File: src/rtl/key_event_sequencer.sv
// Purpose: parses PS/2 make/break/extended scan codes, keeps a 4-deep release history, drives a 4-digit multiplexed display.
// Latency: key_event one cycle after the completing byte; display outputs lag idx/history changes by one cycle.
// Backpressure: none; every valid_code strobe is consumed, back-to-back bytes accepted every cycle.
module key_event_sequencer #(
    parameter int REFRESH_DIV = 100000
) (
    input  logic       clk,
    input  logic       rst,
    input  logic       valid_code,
    input  logic [7:0] scan_code_in,
    output logic [7:0] code_to_display,
    output logic       ext_flag,
    output logic [3:0] seg_en,
    output logic       key_event,
    output logic [8:0] key_event_code
);

    localparam logic [7:0] CODE_EXT = 8'hE0;
    localparam logic [7:0] CODE_BRK = 8'hF0;
    localparam int         CW       = $clog2(REFRESH_DIV);
    localparam logic [CW-1:0] DIV_LAST = CW'(REFRESH_DIV - 1);

    typedef enum logic [1:0] {
        IDLE    = 2'd0,
        EXT     = 2'd1,
        BRK     = 2'd2,
        EXT_BRK = 2'd3
    } state_t;

    state_t          state;
    state_t          state_nxt;
    logic            push;
    logic [8:0]      push_dat;
    logic [3:0][8:0] slots;
    logic [CW-1:0]   div_cnt;
    logic [1:0]      idx;
    logic [8:0]      cur_slot;

    // Parser state register; a reset drops any partially received prefix.
    always_ff @(posedge clk or negedge rst) begin
        if (!rst) begin
            state <= IDLE;
        end else begin
            state <= state_nxt;
        end
    end

    // Next-state: E0 always (re)enters EXT, F0 arms the break, anything else returns to IDLE.
    always_comb begin
        state_nxt = state;
        if (valid_code) begin
            if (scan_code_in == CODE_EXT) begin
                state_nxt = EXT;
            end else if (scan_code_in == CODE_BRK) begin
                state_nxt = (state == EXT || state == EXT_BRK) ? EXT_BRK : BRK;
            end else begin
                state_nxt = IDLE;
            end
        end
    end

    // Output decode: a non-prefix, non-zero byte completing a break becomes a history entry.
    always_comb begin
        push     = 1'b0;
        push_dat = {(state == EXT_BRK), scan_code_in};
        if (valid_code && (state == BRK || state == EXT_BRK) &&
            scan_code_in != CODE_EXT && scan_code_in != CODE_BRK &&
            scan_code_in != 8'h00) begin
            push = 1'b1;
        end
    end

    // History shift register plus the one-cycle release pulse and held last code.
    always_ff @(posedge clk or negedge rst) begin
        if (!rst) begin
            slots          <= '0;
            key_event      <= 1'b0;
            key_event_code <= 9'd0;
        end else begin
            key_event <= push;
            if (push) begin
                slots          <= {slots[2:0], push_dat};
                key_event_code <= push_dat;
            end
        end
    end

    // Refresh scheduler: each digit is held for REFRESH_DIV cycles, free-running.
    always_ff @(posedge clk or negedge rst) begin
        if (!rst) begin
            div_cnt <= '0;
            idx     <= 2'd0;
        end else if (div_cnt == DIV_LAST) begin
            div_cnt <= '0;
            idx     <= idx + 2'd1;
        end else begin
            div_cnt <= div_cnt + 1'b1;
        end
    end

    assign cur_slot = slots[idx];

    // Registered digit drive from the pre-edge idx/history; empty slots blank the digit.
    always_ff @(posedge clk or negedge rst) begin
        if (!rst) begin
            seg_en          <= 4'b1111;
            code_to_display <= 8'd0;
            ext_flag        <= 1'b0;
        end else if (cur_slot != 9'd0) begin
            seg_en          <= ~(4'b0001 << idx);
            code_to_display <= cur_slot[7:0];
            ext_flag        <= cur_slot[8];
        end else begin
            seg_en          <= 4'b1111;
            code_to_display <= 8'd0;
            ext_flag        <= 1'b0;
        end
    end

endmodule

File: config.mk
export PLATFORM = asap7
export DESIGN_NAME = key_event_sequencer
export DESIGN_NICKNAME = d
export VERILOG_FILES = /design/src/rtl/key_event_sequencer.sv
export SDC_FILE = /design/constraint.sdc
export NUM_CORES = 1
export LEC_CHECK = 0
export ABC_AREA = 1
export ABC_CLOCK_PERIOD_IN_PS = 420
export BUFFER_PORTS_ARGS = -buffer_cell BUFx4_ASAP7_75t_R
export CAP_MARGIN = 20
export CELL_PAD_IN_SITES_DETAIL_PLACEMENT = 0
export CELL_PAD_IN_SITES_GLOBAL_PLACEMENT = 2
export CORE_UTILIZATION = 44
export CORNER = TC
export DETAILED_ROUTE_END_ITERATION = 6
export HOLD_SLACK_MARGIN = 6.0
export PLACE_DENSITY = 0.88
export SLEW_MARGIN = 20
export SYNTH_ARGS = -nofsm -noshare
export SYNTH_HDL_FRONTEND = slang
export SYNTH_SLANG_ARGS = --single-unit
export TNS_END_PERCENT = 20
File: constraint.sdc
# times in ps, capacitances in fF
create_clock -name clk -period 420 [get_ports clk]
set_clock_uncertainty 15 [all_clocks]
set_input_delay 0 -clock clk [delete_from_list [all_inputs] [get_ports clk]]
set_output_delay 0 -clock clk [all_outputs]
set_load 0.5 [all_outputs]
==> out/results.txt, run 1 <==
Outcome: finished clean
First-pass GRT wire length: 1534 um
Die Area: 173.7 um2
CP Capture Type: flip-flop
Num CTS Buffers: 9
Simple-gate share of the synthesized area: 14.77%
Seq/Total Area, Yosys: 48.94%
Final min period: 297.1 ps
Area Growth Syn to Fin: 21.16%
ANT cells: 0
Area of placed instances: 61.92 um2
Residual DRC: 0
Detailed Place HPWL: 588.4 um
DRT Wirelength: 886 um
Max transition margin: 35.78%
Highest routed metal layer: M5
M2 wire length: 402 um
Vias in the first global route: 3258
Routed length on M4: 57 um
Synth top area cells: DFFASRHQNx1, OAI21x1, INVx1
H-tree depth: 3
Routed len/inst: 1.464 um
Die H: 13.18 um
Drt pass-1 iters: 4
Pins Over Slew Limit: 0
Compound-Gate Fraction of Synth Area: 22.43%
Nets: 531
Avg Synthesized Cell Area: 0.1428 um2
Final setup vio count: 0
RSZ-0062 raised after global routing: no
CTS tree: done
Iter 0 DRT Violations: 94
P_leak: 43.90 nW
Commonest cells after routing, fill and taps aside: OAI21x1, INVx1, DFFASRHQNx1, TIEHIx1
Most common cell after layout, fill and taps aside: OAI21x1
CP max FO: 6
CTS Sinks: 71
Core area: 123.1 um2
Share of cells above drive strength 1: 21.61%
Post-DRT Antenna Nets: 0
Design Area, Final: 66.63 um2
Synthesized-area fraction occupied by adder cells: 0%
Mapped cell area: 55.00 um2
Clk slew on worst S/H paths: 22 ps
Synth Register Bits: 71
Max cap viols: 0
Synth area leader: DFFASRHQNx1
Port Buffer Count: 33
Synth cell types: 26
Type of the worst min-delay path: primary input to flip-flop
Setup bufs post-CTS: 0
Initial Util: 44.66%
Power Density: 7388 nW/um2
Min-delay src: scan_code_in[4]
Hold Violations, Final: 0
Cell count after synthesis: 385
GPL Wtd Cong: 0.5334
Die width: 13.18 um
Share of the synthesized area in the top cell type: 48.94%
WP data arrival: 325 ps
Largest net degree at the start of global routing: 72
IO Count: 34
Overflow after GRT: 0
Crit Reg-Reg Startpoint: div_cnt[0]
M3 wire len: 407 um
Deepest clock path buffer count: 2
Cts hold-fix bufs: 41
VDD IR-drop max: 0.003487 V
Slew @ Worst Pin: 205.5 ps
Critical path class: flip-flop to flip-flop
Clock Latency Late Sink: 62 ps
CTS root buf: BUFx4
Yosys warns: 1
Req. time, crit path: 448 ps
Setup TNS: 0 ps
Number of core rows: 41
All-layer global routing usage: 6.699%
Final period util: 70.75%
Worst setup SP type: flip-flop
Main combinational cell family by area after synthesis: compound AO/OA/AOI/OAI gates
Max Freq: 3365 MHz
Critical Path Source: div_cnt[0]
Via count: 3458
Area share of xor/xnor cells in the synthesized design: 2.916%
DR vias/cell: 5.716
-- synthesized netlist by cell type --
library cell and instances:
OAI21x1 94, INVx1 83, DFFASRHQNx1 71, NOR2x1 39
NAND2x1 20, BUFx2 16, AND3x1 11, XOR2x2 9
BUFx6f 6, AND2x2 5, AOI21x1 4, OR3x1 4
AO21x1 3, NAND3x1 3, OR4x1 3, AOI22x1 2
OA21x2 2, OR2x2 2, AND4x1 1, BUFx3 1
BUFx4f 1, INVx5 1, NAND2x2 1, OAI22x1 1
TIEHIx1 1, XNOR2x2 1
-- registers in the layout (all words and copies together) (netlist names) --
signal,cells
state,2
slots,36
key_event,1
div_cnt,17
code_to_display,8
idx,2
ext_flag,1
seg_en,4
-- where the power goes --
part | switching (mW) | internal (mW) | leakage [nW]
clock network | 0.0636 | 0.0689 | 2.00
logic | 0.0790 | 0.0605 | 30.6
registers | 0.0287 | 0.192 | 11.4
-- per-stage QoR --
stage / util (%) / power [mW] / std cells / hold slack, ps / setup slack, ps
after global placement: 50.28 / 0.3538 / 550 / 15.51 / 128.2
after floorplan: - / 0.3247 / 455 / -41.67 / 143.0
after CTS: 54.11 / 0.4959 / 605 / 9.770 / 121.2
after detailed placement: 50.28 / 0.3553 / 550 / 16.07 / 121.9
after global routing: 54.11 / 0.5131 / 605 / 10.33 / 108.4
final: 54.11 / 0.4922 / 605 / 11.08 / 122.9
-- area by class of cell --
class	count	area [um2]
Fill cell	679	56.51
Sequential cell	71	26.91
Multi-Input combinational cell	205	22.06
Timing Repair Buffer	78	6.809
Inverter	84	3.732
Tie cell	71	3.106
Tap cell	82	2.391
Clock buffer	14	1.618
-- layer usage --
layer,global-route usage (%),vias up
M1,-,1381
M2,17.10,1938
M3,11.91,124
M4,2.011,15
M5,2.273,0
M6,0,0
M7,0,-
-- worst max-delay path, cell delays in order (launching register included) --
cell and delay (ps):
DFFASRHQNx1 71, NOR2x1 29, NAND2x1 34, NOR2x1 36
NAND2x1 38, OR2x2 31, AND3x1 24
-- logic make-up after synthesis --
family,after synthesis
compound gates,106
flops,71
buf+inv,108
simple gates,89
other cells,1
xor+xnor,10
-- path summary, 6_finish.rpt --
path | end | slack [ps] | cells after the start
max in group asynchronous | seg_en[2] | 319 | 6
hold reg to reg | slots[25] | 39 | 1
min in group asynchronous | div_cnt[16] | 13 | 6
setup reg to reg | div_cnt[15] | 123 | 6
setup / recovery | div_cnt[15] | 123 | 6
hold / removal | state[0] | 11 | 6
Power figures use the tool's default switching activity.
==> run 2, diff against run 1 <==
--- a/config.mk
+++ b/config.mk
@@ -5,17 +5,17 @@
 export SDC_FILE = /design/constraint.sdc
 export NUM_CORES = 1
 export LEC_CHECK = 0
-export ABC_AREA = 1
-export ABC_CLOCK_PERIOD_IN_PS = 420
+export ABC_AREA = 0
+export ABC_CLOCK_PERIOD_IN_PS = 245
 export BUFFER_PORTS_ARGS = -buffer_cell BUFx4_ASAP7_75t_R
 export CAP_MARGIN = 20
 export CELL_PAD_IN_SITES_DETAIL_PLACEMENT = 0
 export CELL_PAD_IN_SITES_GLOBAL_PLACEMENT = 2
-export CORE_UTILIZATION = 44
+export CORE_UTILIZATION = 37
 export CORNER = TC
 export DETAILED_ROUTE_END_ITERATION = 6
 export HOLD_SLACK_MARGIN = 6.0
-export PLACE_DENSITY = 0.88
+export PLACE_DENSITY = 0.79
 export SLEW_MARGIN = 20
 export SYNTH_ARGS = -nofsm -noshare
 export SYNTH_HDL_FRONTEND = slang
==> constraint.sdc (replaced) <==
# times in ps, capacitances in fF
create_clock -name clk -period 245 [get_ports clk]
set_clock_uncertainty 15 [all_clocks]
set_input_delay 0 -clock clk [delete_from_list [all_inputs] [get_ports clk]]
set_output_delay 0 -clock clk [all_outputs]
set_load 0.5 [all_outputs]
==> run 2 against run 1 <==
Effect of this change: the run now ends with setup timing unresolved; final cell count shrank 0.33%; global-route usage down 0.31 points; clock power up 78%; critical path type unchanged; routed wire length up 0.68%; die area up 6.1%; non-clock buffer count grew 51; synthesized cell count decreased by 14%; clock-buffer cell count unchanged; design area is essentially flat; via count decreased by 4.3%; register-to-register slack got worse by 200 ps; combinational power is 99% higher.
==> out/results.txt, run 2 <==
Largest register FFs: 36
Mapped cell area: 49.59 um2
Commonest cells after routing, fill and taps aside: DFFASRHQNx1, TIEHIx1, BUFx3
Core area: 130.4 um2
Pins Over Slew Limit: 0
Synth cell types: 23
Top-count cell post-synth: DFFASRHQNx1
Top Registers: slots x36, div_cnt x17, code_to_display x8
Share of async-settable or async-resettable flops after synthesis: 100.0%
First-pass GRT wire length: 1480 um
Number of core rows: 42
Synth area leader: DFFASRHQNx1
Area Growth Syn to Fin: 34.49%
Placed cell count: 548
Nets: 525
Setup TNS: -662.5 ps
Post-synth top cells: DFFASRHQNx1, INVx1, NAND2x1
Max Freq: 3138 MHz
CP Capture Type: flip-flop
Die Area: 184.3 um2
Vias in the first global route: 3213
Detailed Place HPWL: 605.2 um
Yosys warns: 1
Final period util: 130.1%
CTS root buf: BUFx4
Num CTS Buffers: 9
Top delay family on crit path: simple AND/OR/NAND/NOR gates
Slew @ Worst Pin: 214.4 ps
GPL Wtd Cong: 0.5444
Overflow after GRT: 0
Worst setup SP type: flip-flop
Die width: 13.58 um
Pre-CTS setup slack: -78.51 ps
Iter 0 DRT Violations: 74
Worst Path Buf+Inv: 2
Final min period: 318.6 ps
P_leak: 53.01 nW
Drt pass-1 iters: 3
Outcome: complete, but fails checks
Deepest clock path buffer count: 2
DR vias/cell: 5.488
Clk slew on worst S/H paths: 23 ps
Initial Util: 38.02%
Top reg by flops: slots
Synth top area cells: DFFASRHQNx1, NAND2x1, OA21x2
Failing checks: setup timing
Finished Layout Cells: 603
Cell count after synthesis: 331
Routed len/inst: 1.479 um
Post-DRT Antenna Nets: 0
Power Density: 13440 nW/um2
WP data arrival: 349 ps
RSZ-0062 raised after global routing: yes
Critical Path Source: idx[0]
Hold Violations, Final: 0
Type of the worst min-delay path: primary input to asynchronous set/reset pin
VDD IR-drop max: 0.003372 V
FILL cells: 730
CP max FO: 9
Max cap viols: 0
Critical path class: flip-flop to flip-flop
Final setup vio count: 16
Share of cells above drive strength 1: 42.97%
CTS Sinks: 71
Setup ws final: -73.63 ps
All-layer global routing usage: 6.389%
DRT Wirelength: 892 um
Synth Register Bits: 71
Clock Latency Late Sink: 62 ps
H-tree depth: 3
Die H: 13.58 um
Largest net degree at the start of global routing: 46
Residual DRC: 0
WHS: 6.872 ps
IO Count: 34
Crit Reg-Reg Startpoint: idx[0]
Cells along the critical path: BUFx3 -> BUFx6f -> NAND2x1 -> OA211x2 -> OR4x1 -> OR5x2 -> NAND3x1
Slowest stage delay, CP: 70 ps
Avg Synthesized Cell Area: 0.1498 um2
Share of the synthesized area in the top cell type: 54.28%
Max transition margin: 33.00%
Port Buffer Count: 33
Via count: 3309
Slowest stage cell, crit path: OR5x2
CTS tree: done
Seq/Total Area, Yosys: 54.28%
Ys flop type: DFFASRHQNx1
ANT cells: 0
Req. time, crit path: 276 ps
## run 2: worst min-delay path, cell delays in order
cell and delay [ps]:
BUFx2 13, BUFx2 15, BUFx2 15, BUFx4 22, BUFx2 22, BUFx6f 26
## run 2: path summary, 6_finish.rpt
check	end	slack (ps)	cells past startpoint
setup / recovery	seg_en[0]	-74	7
hold / removal	div_cnt[13]	7	6
setup reg to reg	seg_en[0]	-74	7
hold reg to reg	div_cnt[0]	54	1
max in group asynchronous	seg_en[2]	90	5
min in group clk	slots[3]	12	6
## run 2: cells by family after synthesis
| logic type | Yosys count | synth area share, % |
|---|---|---|
| xor+xnor | 10 | 3.234 |
| buf+inv | 80 | 8.733 |
| simple gates | 103 | 19.61 |
| compound gates | 66 | 14.05 |
| flops | 71 | 54.28 |
| other cells | 1 | 0.08821 |
## run 2: power by group
part	switching [mW]	internal, mW
registers	0.0276	0.354
logic	0.111	0.168
clock network	0.117	0.118
## run 2: final cells by class
cell class | instances | area [um2] | area share [%]
clock buffer | 14 | 1.589 | 2.383
clock inverter | 2 | 0.1604 | 0.2405
inverter | 53 | 2.333 | 3.498
multi-input combinational | 179 | 18.31 | 27.46
sequential | 71 | 26.91 | 40.36
tap | 84 | 2.449 | 3.673
tie | 71 | 3.106 | 4.657
timing repair buffer | 129 | 11.82 | 17.73
## run 2: timing repair
item / 4_1_cts / 5_1_grt
gates cloned: 3 / 0
pin swaps: 8 / 0
gates resized for setup: 6 / 0
hold buffers: 34 / 0
setup endpoints to repair: 17 / 18
setup buffers: 2 / 0
endpoints found under the hold margin: 83 / 0
## run 2: through the flow
step | power [mW] | instance area (um2) | util [%]
6_report | 0.8962 | 66.69 | 51.13
5_1_grt | 0.9308 | 66.69 | 51.13
4_1_cts | 0.9023 | 66.69 | 51.13
3_5_place_dp | 0.6607 | 61.86 | 47.43
3_3_place_gp | 0.6602 | 61.86 | 47.43
2_1_floorplan | 0.5463 | 52.65 | -
## run 2: metal layers
layer	vias up	wire length (um)	track usage, %	part of all wire, %
M2	1846	387	14.73	43
M5	0	27	2.618	3.0
M7	-	0	0	0
M6	0	0	0	0
M1	1347	-	-	-
M3	93	427	12.39	48
M4	23	49	1.736	5.5
==> run 3, diff against run 2 <==
--- a/config.mk
+++ b/config.mk
@@ -15,6 +15,7 @@
 export CORNER = TC
 export DETAILED_ROUTE_END_ITERATION = 6
 export HOLD_SLACK_MARGIN = 6.0
+export MAX_ROUTING_LAYER = M5
 export PLACE_DENSITY = 0.79
 export SLEW_MARGIN = 20
 export SYNTH_ARGS = -nofsm -noshare
==> run 3 against run 2 <==
Effect of this change: the flow still finishes with violations (setup timing); worst setup slack better by 0.12 ps; design area about the same; total power is 1.7% lower; sequential power about the same; sequential share of layout area about the same; combinational power hardly changed; clock-buffer cell count rose by 1; clock power is 6% lower; critical endpoint unchanged.
==> out/results.txt, run 3 (synthesis results as in run 2) <==
Outcome: complete, but fails checks
Failing checks: setup timing
FF/Latch Area: 26.91 um2
DR vias/cell: 5.633
Nets: 526
Die width: 13.58 um
Drt pass-1 iters: 3
Number of core rows: 42
Top delay family on crit path: simple AND/OR/NAND/NOR gates
All-layer global routing usage: 8.185%
Reg power frac: 43.4%
Comb pwr share: 31.6%
Largest net degree at the start of global routing: 40
Worst Path Buf+Inv: 2
FILL cells: 717
VDD IR-drop max: 0.003149 V
R2R cell count: 6
Area Growth Syn to Fin: 34.40%
ANT cells: 0
Power Density: 13220 nW/um2
Pins Over Slew Limit: 0
Multi-input logic area: 18.31 um2
Die H: 13.58 um
H-tree depth: 3
Worst setup SP type: flip-flop
IO Count: 34
GPL Wtd Cong: 0.5843
Power Internal: 0.6349 mW
Setup ws final: -73.51 ps
CTS root buf: BUFx4
Sw Ratio: 27.95%
Final setup vio count: 16
Detailed Place HPWL: 601.1 um
Core area: 130.4 um2
Slowest stage delay, CP: 70 ps
Clock Latency Late Sink: 61 ps
Area of placed instances: 61.86 um2
Type of the worst min-delay path: primary input to asynchronous set/reset pin
CP Capture Type: flip-flop
RSZ-0062 raised after global routing: yes
Residual DRC: 0
CTS Sinks: 71
Die Area: 184.3 um2
Sw Pwr: 0.2463 mW
WP data arrival: 347 ps
Overflow after GRT: 0
Critical path class: flip-flop to flip-flop
Deepest clock path buffer count: 2
Clock Power Share: 25.0%
CP max FO: 19
Final period util: 130.0%
Max cap viols: 0
WHS: 7.916 ps
Slowest stage cell, crit path: OR5x2
Cells along the critical path: BUFx3 -> BUFx6f -> OA211x2 -> OR4x1 -> OR5x2 -> NAND3x1
Routed len/inst: 1.493 um
Hold Violations, Final: 0
Post-DRT Antenna Nets: 0
Initial Util: 38.02%
First-pass GRT wire length: 1445 um
CTS tree: done
Max transition margin: 43.80%
Num CTS Buffers: 9
Port Buffer Count: 33
Design Area, Final: 66.65 um2
Commonest cells after routing, fill and taps aside: DFFASRHQNx1, TIEHIx1, BUFx3
Max Freq: 3140 MHz
Via count: 3397
Clk slew on worst S/H paths: 21 ps
Vias in the first global route: 3159
Largest register FFs: 36
Stages on the worst setup path: 6
Top Registers: slots x36, div_cnt x17, code_to_display x8
Final min period: 318.5 ps
Req. time, crit path: 274 ps
Top reg by flops: slots
Slew @ Worst Pin: 179.8 ps
Iter 0 DRT Violations: 52
Share of cells above drive strength 1: 42.97%
DRT Wirelength: 900 um
P_leak: 53.14 nW
[run 3: changes by cell type in the layout (fill, tap and decap cells not counted)]
cell | previous run | this run
BUFx2 | 36 | 38
BUFx8 | 3 | 1
BUFx10 | 1 | 2
BUFx3 | 53 | 54
BUFx4f | 1 | 0
BUFx6f | 7 | 8
INVx3 | 1 | 0
INVx4 | 1 | 0
[run 3: layout make-up]
type,count,share of cell area [%]
inverter,53,3.500
multi-input combinational,179,27.48
sequential,71,40.39
timing repair buffer,130,17.92
tap,84,3.675
clock buffer,15,2.385
tie,71,4.660
[run 3: path summary, 6_finish.rpt]
path,from,end,slack [ps]
setup / recovery,idx[0],seg_en[0],-74
hold / removal,rst,div_cnt[12],8
setup reg to reg,idx[0],seg_en[0],-74
hold reg to reg,div_cnt[0],div_cnt[0],55
max in group asynchronous,rst,seg_en[1],105
min in group clk,scan_code_in[3],slots[3],14
[run 3: worst min-delay path: stages]
cell	delay (ps)
BUFx2	13
BUFx2	16
BUFx2	15
BUFx4	22
BUFx2	22
BUFx6f	26
[run 3: metrics by stage]
| stage | power (mW) | util, % | instances | setup TNS [ps] | worst slack [ps] |
|---|---|---|---|---|---|
| after floorplan | 0.5463 | - | 401 | -895.8 | -90.79 |
| after global placement | 0.6597 | 47.43 | 548 | -653.9 | -72.89 |
| after detailed placement | 0.6606 | 47.43 | 548 | -680.8 | -74.79 |
| after CTS | 0.8885 | 50.55 | 597 | -688.1 | -72.02 |
| after global routing | 0.9172 | 51.10 | 603 | -799.6 | -79.95 |
| final | 0.8813 | 51.10 | 603 | -666.7 | -73.51 |
[run 3: per-layer routing]
layer  wire, um  global-route usage [%]  part of all wire, %
M7            0                       -                    0
M4           43                   1.604                  4.8
M5           29                   2.917                  3.2
M3          426                   11.67                   47
M2          401                   14.85                   45
M6            0                       -                    0
[run 3: power groups by stage]
stage	Combinational, mW	Clock, mW	Sequential, mW
global placement	0.269	0	0.391
floorplan	0.150	0	0.397
finish	0.279	0.221	0.382
detailed placement	0.270	0	0.391
CTS	0.280	0.226	0.383
global route	0.295	0.237	0.385
[run 3: repair_timing]
item / in CTS / in global routing
gates resized for setup: 0 / 9
pin swaps: 4 / 6
endpoints found under the setup margin: 17 / 18
setup buffers: 0 / 2
hold buffers: 34 / 0
hold endpoints to repair: 83 / 0
gates cloned: 0 / 4
